`src/rtl/fb_arb_pkg.sv`:
```
// Shared definitions for the frame-buffer write arbiter: default widths,
// write-source encoding and the write-request payload.
package fb_arb_pkg;

  localparam int unsigned FB_ADDR_WIDTH = 17;
  localparam int unsigned FB_DATA_WIDTH = 12;

  typedef enum logic [1:0] {
    SRC_NONE = 2'd0,
    SRC_CAM  = 2'd1,
    SRC_SKID = 2'd2,
    SRC_CMD  = 2'd3
  } src_e;

  typedef struct packed {
    logic [FB_ADDR_WIDTH-1:0] addr;
    logic [FB_DATA_WIDTH-1:0] data;
  } wr_req_t;

endpackage

```
`src/rtl/fb_wr_arbiter_cmd_wr_fifo.sv`:
```
// Small synchronous FIFO buffering command writes until the arbiter grants
// them a frame-buffer slot. Simultaneous push and pop is legal when full.
module cmd_wr_fifo #(
  parameter int unsigned WIDTH = 29,
  parameter int unsigned DEPTH = 4
) (
  input  logic                     clk,
  input  logic                     i_rst_n,
  input  logic                     i_push,
  input  logic [WIDTH-1:0]         i_data,
  input  logic                     i_pop,
  output logic [WIDTH-1:0]         o_head_c,
  output logic                     o_full_c,
  output logic                     o_empty_c,
  output logic [$clog2(DEPTH):0]   o_count
);

  localparam int unsigned PTR_W = $clog2(DEPTH);
  localparam int unsigned CNT_W = PTR_W + 1;

  logic [WIDTH-1:0] r_mem [DEPTH];
  logic [PTR_W-1:0] r_wr_ptr;
  logic [PTR_W-1:0] r_rd_ptr;
  logic [CNT_W-1:0] r_count;

  logic w_do_pop;
  logic w_do_push;

  assign o_empty_c = (r_count == CNT_W'(0));
  assign o_full_c  = (r_count == CNT_W'(DEPTH));
  assign o_head_c  = r_mem[r_rd_ptr];
  assign o_count   = r_count;

  // Pop frees a slot in the same cycle, so a push into a full FIFO that is
  // also being popped is accepted.
  assign w_do_pop  = i_pop && !o_empty_c;
  assign w_do_push = i_push && (!o_full_c || w_do_pop);

  always_ff @(posedge clk) begin
    if (w_do_push) begin
      r_mem[r_wr_ptr] <= i_data;
    end
  end

  always_ff @(posedge clk or negedge i_rst_n) begin
    if (!i_rst_n) begin
      r_wr_ptr <= '0;
      r_rd_ptr <= '0;
      r_count  <= '0;
    end else begin
      if (w_do_push) begin
        r_wr_ptr <= r_wr_ptr + PTR_W'(1);
      end
      if (w_do_pop) begin
        r_rd_ptr <= r_rd_ptr + PTR_W'(1);
      end
      case ({w_do_push, w_do_pop})
        2'b10:   r_count <= r_count + CNT_W'(1);
        2'b01:   r_count <= r_count - CNT_W'(1);
        default: r_count <= r_count;
      endcase
    end
  end

endmodule

```
`src/rtl/fb_wr_arbiter.sv`:
```
// Frame-buffer port-A write arbiter: camera has priority, command writes are
// queued and guaranteed a slot by a starvation guard with a camera skid entry.
module fb_wr_arbiter
  import fb_arb_pkg::*;
#(
  parameter int unsigned ADDR_WIDTH = FB_ADDR_WIDTH,
  parameter int unsigned DATA_WIDTH = FB_DATA_WIDTH,
  parameter int unsigned CMD_DEPTH  = 4,
  parameter int unsigned MAX_WAIT   = 8
) (
  input  logic                           clk,
  input  logic                           i_rst_n,
  input  logic                           i_cam_we,
  input  logic [ADDR_WIDTH-1:0]          i_cam_addr,
  input  logic [DATA_WIDTH-1:0]          i_cam_data,
  input  logic                           i_cmd_we,
  input  logic [ADDR_WIDTH-1:0]          i_cmd_addr,
  input  logic [DATA_WIDTH-1:0]          i_cmd_data,
  input  logic                           i_clr_status,
  output logic                           o_mem_we,
  output logic [ADDR_WIDTH-1:0]          o_mem_addr,
  output logic [DATA_WIDTH-1:0]          o_mem_data,
  output logic [1:0]                     o_mem_src,
  output logic [$clog2(CMD_DEPTH):0]     o_cmd_count,
  output logic                           o_cmd_overflow
);

  localparam int unsigned CNT_W  = $clog2(CMD_DEPTH) + 1;
  localparam int unsigned REQ_W  = ADDR_WIDTH + DATA_WIDTH;
  localparam int unsigned WAIT_W = 8;
  localparam logic [WAIT_W-1:0] MAX_WAIT_V = WAIT_W'(MAX_WAIT);

  // Registered arbiter state
  logic              r_skid_v;
  logic [REQ_W-1:0]  r_skid;
  logic [WAIT_W-1:0] r_wait_cnt;
  logic              r_overflow;
  logic              r_we;
  logic [REQ_W-1:0]  r_req;
  logic [1:0]        r_src;

  // Next-state / grant decode
  logic              w_skid_v_nxt;
  logic [REQ_W-1:0]  w_skid_nxt;
  logic [WAIT_W-1:0] w_wait_nxt;
  logic              w_overflow_nxt;
  logic              w_we_nxt;
  logic [REQ_W-1:0]  w_req_nxt;
  logic [1:0]        w_src_nxt;
  logic              w_pop;
  logic              w_push;
  logic              w_drop;
  logic [REQ_W-1:0]  w_cam_req;
  logic [REQ_W-1:0]  w_cmd_req;

  // FIFO interface
  logic [REQ_W-1:0]  w_fifo_head;
  logic              w_fifo_full;
  logic              w_fifo_empty;
  logic [CNT_W-1:0]  w_fifo_count;

  assign w_cam_req = {i_cam_addr, i_cam_data};
  assign w_cmd_req = {i_cmd_addr, i_cmd_data};

  cmd_wr_fifo #(
    .WIDTH (REQ_W),
    .DEPTH (CMD_DEPTH)
  ) u_cmd_fifo (
    .clk       (clk),
    .i_rst_n   (i_rst_n),
    .i_push    (w_push),
    .i_data    (w_cmd_req),
    .i_pop     (w_pop),
    .o_head_c  (w_fifo_head),
    .o_full_c  (w_fifo_full),
    .o_empty_c (w_fifo_empty),
    .o_count   (w_fifo_count)
  );

  // Grant in priority order: skid, forced command, camera, command.
  always_comb begin
    w_we_nxt     = 1'b0;
    w_req_nxt    = '0;
    w_src_nxt    = SRC_NONE;
    w_pop        = 1'b0;
    w_skid_v_nxt = r_skid_v;
    w_skid_nxt   = r_skid;

    if (r_skid_v) begin
      w_we_nxt     = 1'b1;
      w_req_nxt    = r_skid;
      w_src_nxt    = SRC_SKID;
      w_skid_v_nxt = i_cam_we;
      w_skid_nxt   = w_cam_req;
    end else if (!w_fifo_empty && (r_wait_cnt == MAX_WAIT_V)) begin
      w_we_nxt  = 1'b1;
      w_req_nxt = w_fifo_head;
      w_src_nxt = SRC_CMD;
      w_pop     = 1'b1;
      if (i_cam_we) begin
        w_skid_v_nxt = 1'b1;
        w_skid_nxt   = w_cam_req;
      end
    end else if (i_cam_we) begin
      w_we_nxt  = 1'b1;
      w_req_nxt = w_cam_req;
      w_src_nxt = SRC_CAM;
    end else if (!w_fifo_empty) begin
      w_we_nxt  = 1'b1;
      w_req_nxt = w_fifo_head;
      w_src_nxt = SRC_CMD;
      w_pop     = 1'b1;
    end
  end

  // Starvation counter: tracks how long the FIFO head has been waiting.
  always_comb begin
    w_wait_nxt = r_wait_cnt;
    if (w_pop || w_fifo_empty) begin
      w_wait_nxt = '0;
    end else if (r_wait_cnt != MAX_WAIT_V) begin
      w_wait_nxt = r_wait_cnt + WAIT_W'(1);
    end
  end

  // A drop wins over a same-cycle status clear.
  always_comb begin
    w_push         = i_cmd_we && (!w_fifo_full || w_pop);
    w_drop         = i_cmd_we && !w_push;
    w_overflow_nxt = r_overflow;
    if (w_drop) begin
      w_overflow_nxt = 1'b1;
    end else if (i_clr_status) begin
      w_overflow_nxt = 1'b0;
    end
  end

  always_ff @(posedge clk or negedge i_rst_n) begin
    if (!i_rst_n) begin
      r_skid_v   <= 1'b0;
      r_skid     <= '0;
      r_wait_cnt <= '0;
      r_overflow <= 1'b0;
      r_we       <= 1'b0;
      r_req      <= '0;
      r_src      <= SRC_NONE;
    end else begin
      r_skid_v   <= w_skid_v_nxt;
      r_skid     <= w_skid_nxt;
      r_wait_cnt <= w_wait_nxt;
      r_overflow <= w_overflow_nxt;
      r_we       <= w_we_nxt;
      r_req      <= w_req_nxt;
      r_src      <= w_src_nxt;
    end
  end

  assign o_mem_we       = r_we;
  assign o_mem_addr     = r_req[REQ_W-1:DATA_WIDTH];
  assign o_mem_data     = r_req[DATA_WIDTH-1:0];
  assign o_mem_src      = r_src;
  assign o_cmd_count    = w_fifo_count;
  assign o_cmd_overflow = r_overflow;

endmodule

```
`config.mk`:
```
export PLATFORM = asap7
export DESIGN_NAME = fb_wr_arbiter
export DESIGN_NICKNAME = d
export VERILOG_FILES = /design/src/rtl/fb_arb_pkg.sv /design/src/rtl/fb_wr_arbiter_cmd_wr_fifo.sv /design/src/rtl/fb_wr_arbiter.sv
export SDC_FILE = /design/constraint.sdc
export NUM_CORES = 1
export LEC_CHECK = 0
export BUFFER_PORTS_ARGS = -buffer_cell BUFx2_ASAP7_75t_R
export CAP_MARGIN = 20
export CELL_PAD_IN_SITES_DETAIL_PLACEMENT = 0
export CELL_PAD_IN_SITES_GLOBAL_PLACEMENT = 1
export CORE_ASPECT_RATIO = 0.75
export CORE_MARGIN = 2.5
export CORE_UTILIZATION = 35
export CORNER = BC
export CTS_BUF_LIST = BUFx8_ASAP7_75t_R BUFx16f_ASAP7_75t_R
export DETAILED_ROUTE_END_ITERATION = 7
export PLACE_DENSITY = 0.7
export SLEW_MARGIN = 20
export SYNTH_ARGS = -nofsm -noshare
export SYNTH_HDL_FRONTEND = slang
export SYNTH_SLANG_ARGS = --single-unit
```
`constraint.sdc`:
```
# times in ps, capacitances in fF
create_clock -name clk -period 605 [get_ports clk]
set_input_delay 30.25 -clock clk [delete_from_list [all_inputs] [get_ports clk]]
set_output_delay 30.25 -clock clk [all_outputs]
set_load 0.5 [all_outputs]
```
==> flow_summary.json, run 1 <==
{
  "die_w_um": 27.35,
  "area_growth_pct": 18.74,
  "total_power_mw": 2.606,
  "skew_ps": 5.859,
  "irDropWorstVdd_uv": 5343,
  "grtUsageTotal_pct": 6.336,
  "maxSlewHeadroom_pct": 31.75,
  "required_ps": 659,
  "layout-drive-gt1-share_pct": 32.85,
  "ys_ff_latch": 194,
  "synth_top_area_share_pct": 25.80,
  "hold_ws_ps": 2.345,
  "grt_max_degree": 89,
  "die-area_um2": 595.2,
  "leakage_nw": 78.73,
  "routed_wl_um": 3153,
  "crit_arrival_ps": 396,
  "rsz0062_at_grt": "false",
  "cts_resized": 0,
  "drv_cap": 0,
  "diodes": 0,
  "critPathCaptureType": "flop",
  "hold_path.class": "input port to asynchronous set/reset pin",
  "syn-cell-area_um2": 131.1,
  "synth_ff_type": "DFFHQNx1",
  "period_share_pct": 56.47,
  "yosysSeqAreaShare_pct": 48.35,
  "yosys_warnings": 1,
  "hpwlAfterDp_um": 1991,
  "outcome": "finished, final reports clean",
  "path_max_fanout": 58,
  "cts_tree": "built",
  "fmax_ghz": 2.927,
  "final_common_cell": "BUFx2",
  "num_rows": 61,
  "final_cell_mix": "BUFx2, AO21x1, DFFHQNx1, INVx1, AOI21x1",
  "clkLatencyLatePin_ps": 62,
  "wl_per_cell_um": 2.431,
  "ys_types": 39,
  "tightestPinTransition_ps": 218.4,
  "routabilityCongestion": 0.5335,
  "power_density_nw_per_um2": 16740,
  "vias_per_cell": 7.196,
  "fill_cells": 1831,
  "dpl.cell_count": 1140,
  "drcViolationCount": 0,
  "yosys-top-cells-area": "DFFHQNx1, DFFASRHQNx1, AO21x1, AOI21x1, AO222x2",
  "fin_nets": 1225,
  "core_um2": 367.3,
  "grt_pass1_vias": 8304,
  "netlist_instances": 913,
  "antenna_left": 0,
  "clk_pin_slew_ps": 13,
  "cts.sinks": 194,
  "stdcell_count": 1297,
  "grt-ovfl-total": 0,
  "start_util_pct": 35.70,
  "syn_avg_cell_area_um2": 0.1436,
  "maxSlewViolCount": 0,
  "setup_viol": 0,
  "cp-start-kind": "flop",
  "finalHoldViolCount": 0,
  "htreeDepth": 4,
  "path_class": "flop to flop",
  "async_reset_ff_share_pct": 40.21,
  "cts_buffers": 17,
  "grt_pass1_wl_um": 4788,
  "drtIter0Drc": 249,
  "cts_setup_buffers": 0,
  "num_io_pins": 99,
  "root_buffer": "BUFx8",
  "first_pass_iters": 5,
  "worst-r2r-setup-slack_ps": 263,
  "cts.path.max_buffers": 2,
  "finalSetupTns_ps": 0,
  "vias": 9333,
  "fin_crit_ps": 341.7,
  "port-buffer-count": 98,
  "yosysTopAreaCell": "DFFHQNx1",
  "die_height_um": 21.76
}
[logic make-up after synthesis]
| family | synth area share (%) |
|---|---|
| other | 0.03336 |
| XOR/XNOR | 1.101 |
| flip-flops | 48.35 |
| AND/OR/NAND/NOR | 10.90 |
| buffers and inverters | 9.140 |
| AO/OA/AOI/OAI | 30.48 |
[worst paths after layout]
path                                    start                 endpoint  cells after the start
worst max-delay path                 r_skid_v               r_skid[26]                      4
worst min-delay path                  i_rst_n               r_skid[21]                      3
worst max register to register       r_skid_v               r_skid[26]                      4
worst min register to register  r_wait_cnt[7]            r_wait_cnt[7]                      1
max in group asynchronous             i_rst_n                r_skid[5]                      3
min in group clk                i_cmd_addr[5]  u_cmd_fifo.r_mem[0][17]                      3
[registers in the layout, summed over array words and instances (netlist names), 2 cells and up]
register / flops
o_mem_src: 2
r_req: 29
r_skid: 29
r_wait_cnt: 8
u_cmd_fifo.o_count: 3
u_cmd_fifo.r_mem: 116
u_cmd_fifo.r_rd_ptr: 2
u_cmd_fifo.r_wr_ptr: 2
[through the flow]
| step | worst slack (ps) | utilization, % | area, µm² |
|---|---|---|---|
| finish | 263.3 | 42.38 | 155.7 |
| global route | 254.6 | 42.38 | 155.7 |
| CTS | 277.9 | 42.33 | 155.5 |
| detailed placement | 279.3 | 37.73 | 138.6 |
| global placement | 281.4 | 37.73 | 138.6 |
| floorplan | 392.3 | - | 134.5 |
[metal layers]
| layer | vias up | routed length (µm) | track usage (%) |
|---|---|---|---|
| M7 | - | 0 | 0 |
| M6 | 0 | 0 | 0 |
| M5 | 2 | 90 | 1.511 |
| M4 | 77 | 282 | 2.033 |
| M3 | 479 | 1334 | 10.87 |
| M2 | 5232 | 1445 | 16.77 |
| M1 | 3543 | - | - |
[critical path, stage by stage (launching register included)]
cell	delay (ps)
DFFASRHQNx1	71
INVx1	97
AO21x2	98
NOR2x1	21
AO21x1	20
[cells in the mapped netlist (3+ instances only)]
| master | count |
|---|---|
| AND2x2 | 4 |
| AND2x4 | 3 |
| AND3x1 | 34 |
| AO21x1 | 176 |
| AO222x2 | 29 |
| AO32x1 | 3 |
| AOI21x1 | 88 |
| BUFx2 | 49 |
| BUFx3 | 7 |
| BUFx6f | 17 |
| DFFASRHQNx1 | 78 |
| DFFHQNx1 | 116 |
| INVx1 | 104 |
| NAND2x1 | 33 |
| NAND2x2 | 3 |
| NOR2x1 | 33 |
| OA211x2 | 33 |
| OA21x2 | 5 |
| OAI21x1 | 32 |
| OR2x2 | 31 |
| OR3x1 | 6 |
| XNOR2x2 | 8 |
[repair_timing]
action	CTS	global route
endpoints found under the hold margin	200	3
hold buffers	122	3
setup endpoints to repair	0	0
[layout make-up]
cell class	count	area (µm²)	share of cell area [%]
tap	122	3.558	2.285
timing repair buffer	231	17.01	10.93
clock buffer	20	5.832	3.746
sequential	194	63.39	40.72
inverter	105	4.622	2.969
multi-input combinational	535	55.70	35.77
tie	78	3.412	2.191
clock inverter	12	2.158	1.386
[power by group]
part	switching, mW	total, mW	internal, mW
Combinational	0.529	1.05	0.525
Sequential	0.172	1.03	0.862
Clock	0.226	0.518	0.291
Total	0.928	2.61	1.68
No activity file was read; power rests on OpenSTA's default activity.
==> run 2, diff against run 1 <==
==> constraint.sdc (replaced) <==
# times in ps, capacitances in fF
create_clock -name clk -period 316 [get_ports clk]
set_input_delay 15.8 -clock clk [delete_from_list [all_inputs] [get_ports clk]]
set_output_delay 15.8 -clock clk [all_outputs]
set_load 0.5 [all_outputs]
==> flow_summary.json, run 2 (synthesis gave the netlist of run 1 again) <==
{
  "first_pass_iters": 5,
  "leakage_nw": 85.00,
  "irDropWorstVdd_uv": 9961,
  "crit_slowest_cell": "DFFASRHQNx1",
  "root_buffer": "BUFx8",
  "reg.largest.list": "u_cmd_fifo.r_mem x116, r_req x29, r_skid x29",
  "num_io_pins": 99,
  "cts_tree": "built",
  "vias_per_cell": 6.797,
  "path_class": "flop to flop",
  "finalWorstSetupSlack_ps": 48.11,
  "maxSlewViolCount": 0,
  "area_growth_pct": 25.92,
  "period_share_pct": 84.78,
  "critPathMaxStageDelay_ps": 65,
  "path_max_fanout": 24,
  "tightestPinTransition_ps": 156.2,
  "hpwlAfterDp_um": 1959,
  "grtUsageTotal_pct": 6.092,
  "largest_reg_flops": 116,
  "skew_ps": 6.145,
  "finalSetupTns_ps": 0,
  "crit_arrival_ps": 312,
  "routabilityCongestion": 0.5180,
  "layout-drive-gt1-share_pct": 39.51,
  "finalHoldViolCount": 0,
  "routed-wl-m3_um": 1364,
  "wl_m4_um": 249,
  "grt_max_degree": 65,
  "fin_crit_ps": 267.9,
  "worst-r2r-setup-slack_ps": 48,
  "power_density_nw_per_um2": 31230,
  "num_rows": 61,
  "fmax_ghz": 3.733,
  "cts_setup_buffers": 0,
  "drv_cap": 0,
  "grt-ovfl-total": 0,
  "htreeDepth": 4,
  "die-area_um2": 595.2,
  "drtIter0Drc": 209,
  "hold_ws_ps": 3.354,
  "cp-start-kind": "flop",
  "start_util_pct": 35.70,
  "outcome": "finished, final reports clean",
  "die_height_um": 21.76,
  "grt_pass1_vias": 8816,
  "fill_cells": 1853,
  "regMostFlops": "u_cmd_fifo.r_mem",
  "critPathCaptureType": "flop",
  "cts_buffers": 17,
  "port-buffer-count": 98,
  "maxSlewHeadroom_pct": 51.20,
  "rsz0062_at_grt": "false",
  "fin_util_pct": 44.95,
  "core_um2": 367.3,
  "drcViolationCount": 0,
  "final_cell_mix": "BUFx2, AO21x1, DFFHQNx1, INVx1, AOI21x1",
  "cts.path.max_buffers": 2,
  "die_w_um": 27.35,
  "hold_path.class": "input port to flop",
  "cts.sinks": 194,
  "wl_per_cell_um": 2.120,
  "post-place-ws_ps": 50.86,
  "clkLatencyLatePin_ps": 62,
  "crit_chain": "NAND3x1 -> AND2x2 -> AO21x2 -> BUFx6f -> AO21x1 -> BUFx2",
  "required_ps": 360,
  "routed_wl_um": 3027,
  "vias": 9706,
  "setup_viol": 0,
  "grt_pass1_wl_um": 4713,
  "total_power_mw": 5.156,
  "diodes": 0,
  "final_common_cell": "BUFx2",
  "antenna_left": 0,
  "wl_m2_um": 1328,
  "fin_nets": 1356,
  "clk_pin_slew_ps": 13
}
run 2: cell types whose count changed in the layout (fill, tap and decap cells not counted), sizes merged:
cell	delta
BUF	+129
INV	+4
CKINVDC	-2
run 2: timing repair:
action	CTS	global route
gates resized for setup	0	0
endpoints found under the hold margin	216	37
endpoints found under the setup margin	0	0
hold buffers	238	8
run 2: path summary, 6_finish.rpt:
| path | to | cells past startpoint | start |
|---|---|---|---|
| worst max-delay path | r_skid[10] | 6 | u_cmd_fifo.o_count[1] |
| worst min-delay path | o_mem_src[0] | 4 | i_cam_we |
| worst max register to register | r_skid[10] | 6 | u_cmd_fifo.o_count[1] |
| worst min register to register | r_wait_cnt[7] | 1 | r_wait_cnt[7] |
| max in group asynchronous | r_wait_cnt[3] | 6 | i_rst_n |
| min in group asynchronous | r_wait_cnt[0] | 6 | i_rst_n |
run 2: worst max-delay path: cells and delay by family (launching register included):
family | cells | cell delay (ps)
compound gates | 2 | 62
simple gates | 2 | 70
flops | 1 | 65
buf+inv | 2 | 44
run 2: report_power, final:
group / switching [mW] / internal [mW]
Sequential: 0.306 / 1.65
Clock: 0.412 / 0.540
Combinational: 1.09 / 1.16
Total: 1.81 / 3.35
run 2: area by class of cell:
type                    instances  area [µm²]  share of cell area (%)
clock buffers                  18       5.628                   3.409
inverters                     105       4.622                   2.799
tie cells                      78       3.412                   2.066
clock inverters                14       1.735                   1.051
repair buffers                362       27.06                   16.39
multi-input cells             535       55.70                   33.73
flip-flops and latches        194       63.39                   38.40
well taps                     122       3.558                   2.155
run 2: metal layers:
| metal | track usage, % | part of all wire [%] | vias to the layer above |
|---|---|---|---|
| M4 | 1.601 | 8.2 | 89 |
| M5 | 1.485 | 2.8 | 0 |
| M2 | 15.62 | 44 | 5348 |
| M1 | - | - | 3805 |
| M6 | 0 | 0 | 0 |
| M7 | 0 | 0 | - |
| M3 | 11.12 | 45 | 464 |
run 2: stage by stage:
step                      instance area, µm²  std cells
after floorplan                        134.5        990
after global placement                 139.8       1150
after detailed placement               139.8       1150
after CTS                              164.5       1420
after global routing                   165.1       1428
final                                  165.1       1428
==> run 3, diff against run 2 <==
--- a/config.mk
+++ b/config.mk
@@ -5,6 +5,7 @@
 export SDC_FILE = /design/constraint.sdc
 export NUM_CORES = 1
 export LEC_CHECK = 0
+export ABC_AREA = 1
 export BUFFER_PORTS_ARGS = -buffer_cell BUFx2_ASAP7_75t_R
 export CAP_MARGIN = 20
 export CELL_PAD_IN_SITES_DETAIL_PLACEMENT = 0
==> constraint.sdc (replaced) <==
# times in ps, capacitances in fF
create_clock -name clk -period 258 [get_ports clk]
set_input_delay 12.9 -clock clk [delete_from_list [all_inputs] [get_ports clk]]
set_output_delay 12.9 -clock clk [all_outputs]
set_load 0.5 [all_outputs]
==> flow_summary.json, run 3 <==
{
  "critPathCaptureType": "flop",
  "tightestPinTransition_ps": 183.2,
  "synth.most_common_cell": "NOR2x1",
  "irDropWorstVdd_uv": 10120,
  "hold_ws_ps": -0.2825,
  "fin_crit_ps": 253.2,
  "netlist_instances": 1054,
  "drv_cap": 0,
  "area_growth_pct": 23.57,
  "die_w_um": 28.84,
  "start_util_pct": 35.77,
  "dpl.cell_count": 1287,
  "num_rows": 65,
  "first_pass_iters": 4,
  "yosysTopAreaCell": "DFFHQNx1",
  "grtUsageTotal_pct": 5.952,
  "fin_nets": 1488,
  "crit_arrival_ps": 304,
  "period_share_pct": 98.15,
  "ys_types": 32,
  "grt_pass1_wl_um": 5075,
  "port-buffer-count": 98,
  "maxSlewHeadroom_pct": 42.74,
  "required_ps": 309,
  "ff_latch_area_um2": 63.39,
  "fill_cells": 2033,
  "multi_input_area_um2": 73.32,
  "path_max_fanout": 36,
  "htreeDepth": 4,
  "reg.largest.list": "u_cmd_fifo.r_mem x116, r_req x29, r_skid x29",
  "final_cell_mix": "BUFx2, NOR2x1, AO21x1, OA21x2",
  "violations": "hold timing",
  "grt-ovfl-total": 0,
  "wl_m2_um": 1543,
  "cts_buffers": 17,
  "die_height_um": 22.88,
  "hold_path.class": "input port to flop",
  "yosysSeqAreaShare_pct": 42.50,
  "routed-wl-m3_um": 1399,
  "synth_ff_type": "DFFHQNx1",
  "fin_util_pct": 44.20,
  "leakage_nw": 93.82,
  "diodes": 0,
  "routed_wl_um": 3251,
  "clk_pin_slew_ps": 16,
  "stdcell_count": 1568,
  "regMostFlops": "u_cmd_fifo.r_mem",
  "outcome": "complete, but fails checks",
  "cts_tree": "built",
  "synth_top_cells_by_count": "NOR2x1, AO21x1, OA21x2",
  "final_common_cell": "BUFx2",
  "die-area_um2": 659.8,
  "cp-start-kind": "flop",
  "setup_viol": 0,
  "synth_top_area_share_pct": 22.68,
  "grt_max_degree": 59,
  "skew_ps": 6.401,
  "cts.sinks": 194,
  "vias": 10490,
  "largest_reg_flops": 116,
  "wl_m4_um": 214,
  "wl_per_cell_um": 2.073,
  "grt_pass1_vias": 9488,
  "syn-cell-area_um2": 149.2,
  "vias_per_cell": 6.689,
  "syn_avg_cell_area_um2": 0.1415,
  "drtIter0Drc": 231,
  "yosys-top-cells-area": "DFFHQNx1, DFFASRHQNx1, NOR3x1, NOR2x1, OA21x2",
  "num_io_pins": 99,
  "total_power_mw": 6.589,
  "clkLatencyLatePin_ps": 63,
  "routabilityCongestion": 0.5200,
  "layout-drive-gt1-share_pct": 39.43,
  "antenna_left": 0,
  "root_buffer": "BUFx8",
  "fmax_ghz": 3.949,
  "drcViolationCount": 0,
  "core_um2": 417.0,
  "hpwlAfterDp_um": 2168,
  "path_class": "flop to flop",
  "maxSlewViolCount": 0,
  "ys_ff_latch": 194,
  "power_density_nw_per_um2": 35750,
  "async_reset_ff_share_pct": 40.21,
  "cts.path.max_buffers": 2,
  "yosys_warnings": 1,
  "finalHoldViolCount": 2
}
-- run 3: per-stage QoR --
stage          hold WS, ps  setup WS (ps)  TNS, ps  area, µm²
2_1_floorplan       -4.004          27.49        0      152.5
3_3_place_gp         20.78          11.77        0      158.4
3_5_place_dp         20.89          9.992        0      158.4
4_1_cts           0.006398          4.933        0      183.6
5_1_grt            0.09311         -3.217   -3.217      184.3
6_report           -0.2825          4.777        0      184.3
-- run 3: critical path, cell delays in order (launching register included) --
cell	delay [ps]
DFFASRHQNx1	42
INVx1	13
NAND2x1	11
NOR2x1	13
NAND2x1	13
AOI21x1	11
NAND2x2	16
NAND2x2	11
NAND2x2	13
BUFx6f	17
BUFx10	25
NOR3x1	13
BUFx2	17
NOR2x1	7
-- run 3: power breakdown --
group | total [mW] | switching [mW] | internal [mW]
registers | 2.32 | 0.306 | 2.01
clock network | 1.23 | 0.495 | 0.736
logic | 3.04 | 1.56 | 1.49
total | 6.59 | 2.36 | 4.23
-- run 3: layout make-up --
class / instances / area share (%)
Multi-Input combinational cell: 684 / 39.78
Sequential cell: 194 / 34.39
Timing Repair Buffer: 388 / 16.32
Clock buffer: 21 / 3.496
Tap cell: 130 / 2.057
Tie cell: 78 / 1.851
Inverter: 62 / 1.519
Clock inverter: 11 / 0.5854
-- run 3: final timing paths --
check | endpoint | depth (start not counted) | slack, ps | start
worst min-delay path | u_cmd_fifo.r_mem[3][3] | 5 | -0.3 | i_cmd_data[3]
max in group asynchronous | r_req[25] | 5 | 194 | i_rst_n
worst max-delay path | u_cmd_fifo.r_mem[1][4] | 13 | 5 | r_wait_cnt[3]
worst min register to register | u_cmd_fifo.r_mem[0][7] | 2 | 45 | u_cmd_fifo.r_mem[0][7]
min in group asynchronous | r_skid[12] | 5 | 3 | i_rst_n
worst max register to register | u_cmd_fifo.r_mem[1][4] | 13 | 5 | r_wait_cnt[3]
-- run 3: logic make-up (layout without fill, tap and decap cells) --
| kind of cell | Yosys count | after routing | synth area share [%] |
|---|---|---|---|
| XOR/XNOR | 7 | 7 | 0.7526 |
| AND/OR/NAND/NOR | 378 | 378 | 28.20 |
| buffers and inverters | 175 | 482 | 8.318 |
| AO/OA/AOI/OAI | 299 | 299 | 20.20 |
| flip-flops | 194 | 194 | 42.50 |
| other | 1 | 78 | 0.02932 |
-- run 3: what timing repair did --
action	in CTS	in global routing
hold endpoints to repair	213	6
hold buffers	242	5
setup buffers	0	2
setup endpoints to repair	0	18
gates resized for setup	0	2
-- run 3: metal layers --
layer / track usage (%) / share of wire (%) / up-vias
M3: 10.25 / 43 / 400
M1: - / - / 4161
M4: 1.845 / 6.6 / 85
M5: 1.621 / 2.9 / 0
M6: 0 / 0 / 0
M2: 15.47 / 47 / 5843
M7: 0 / 0 / -
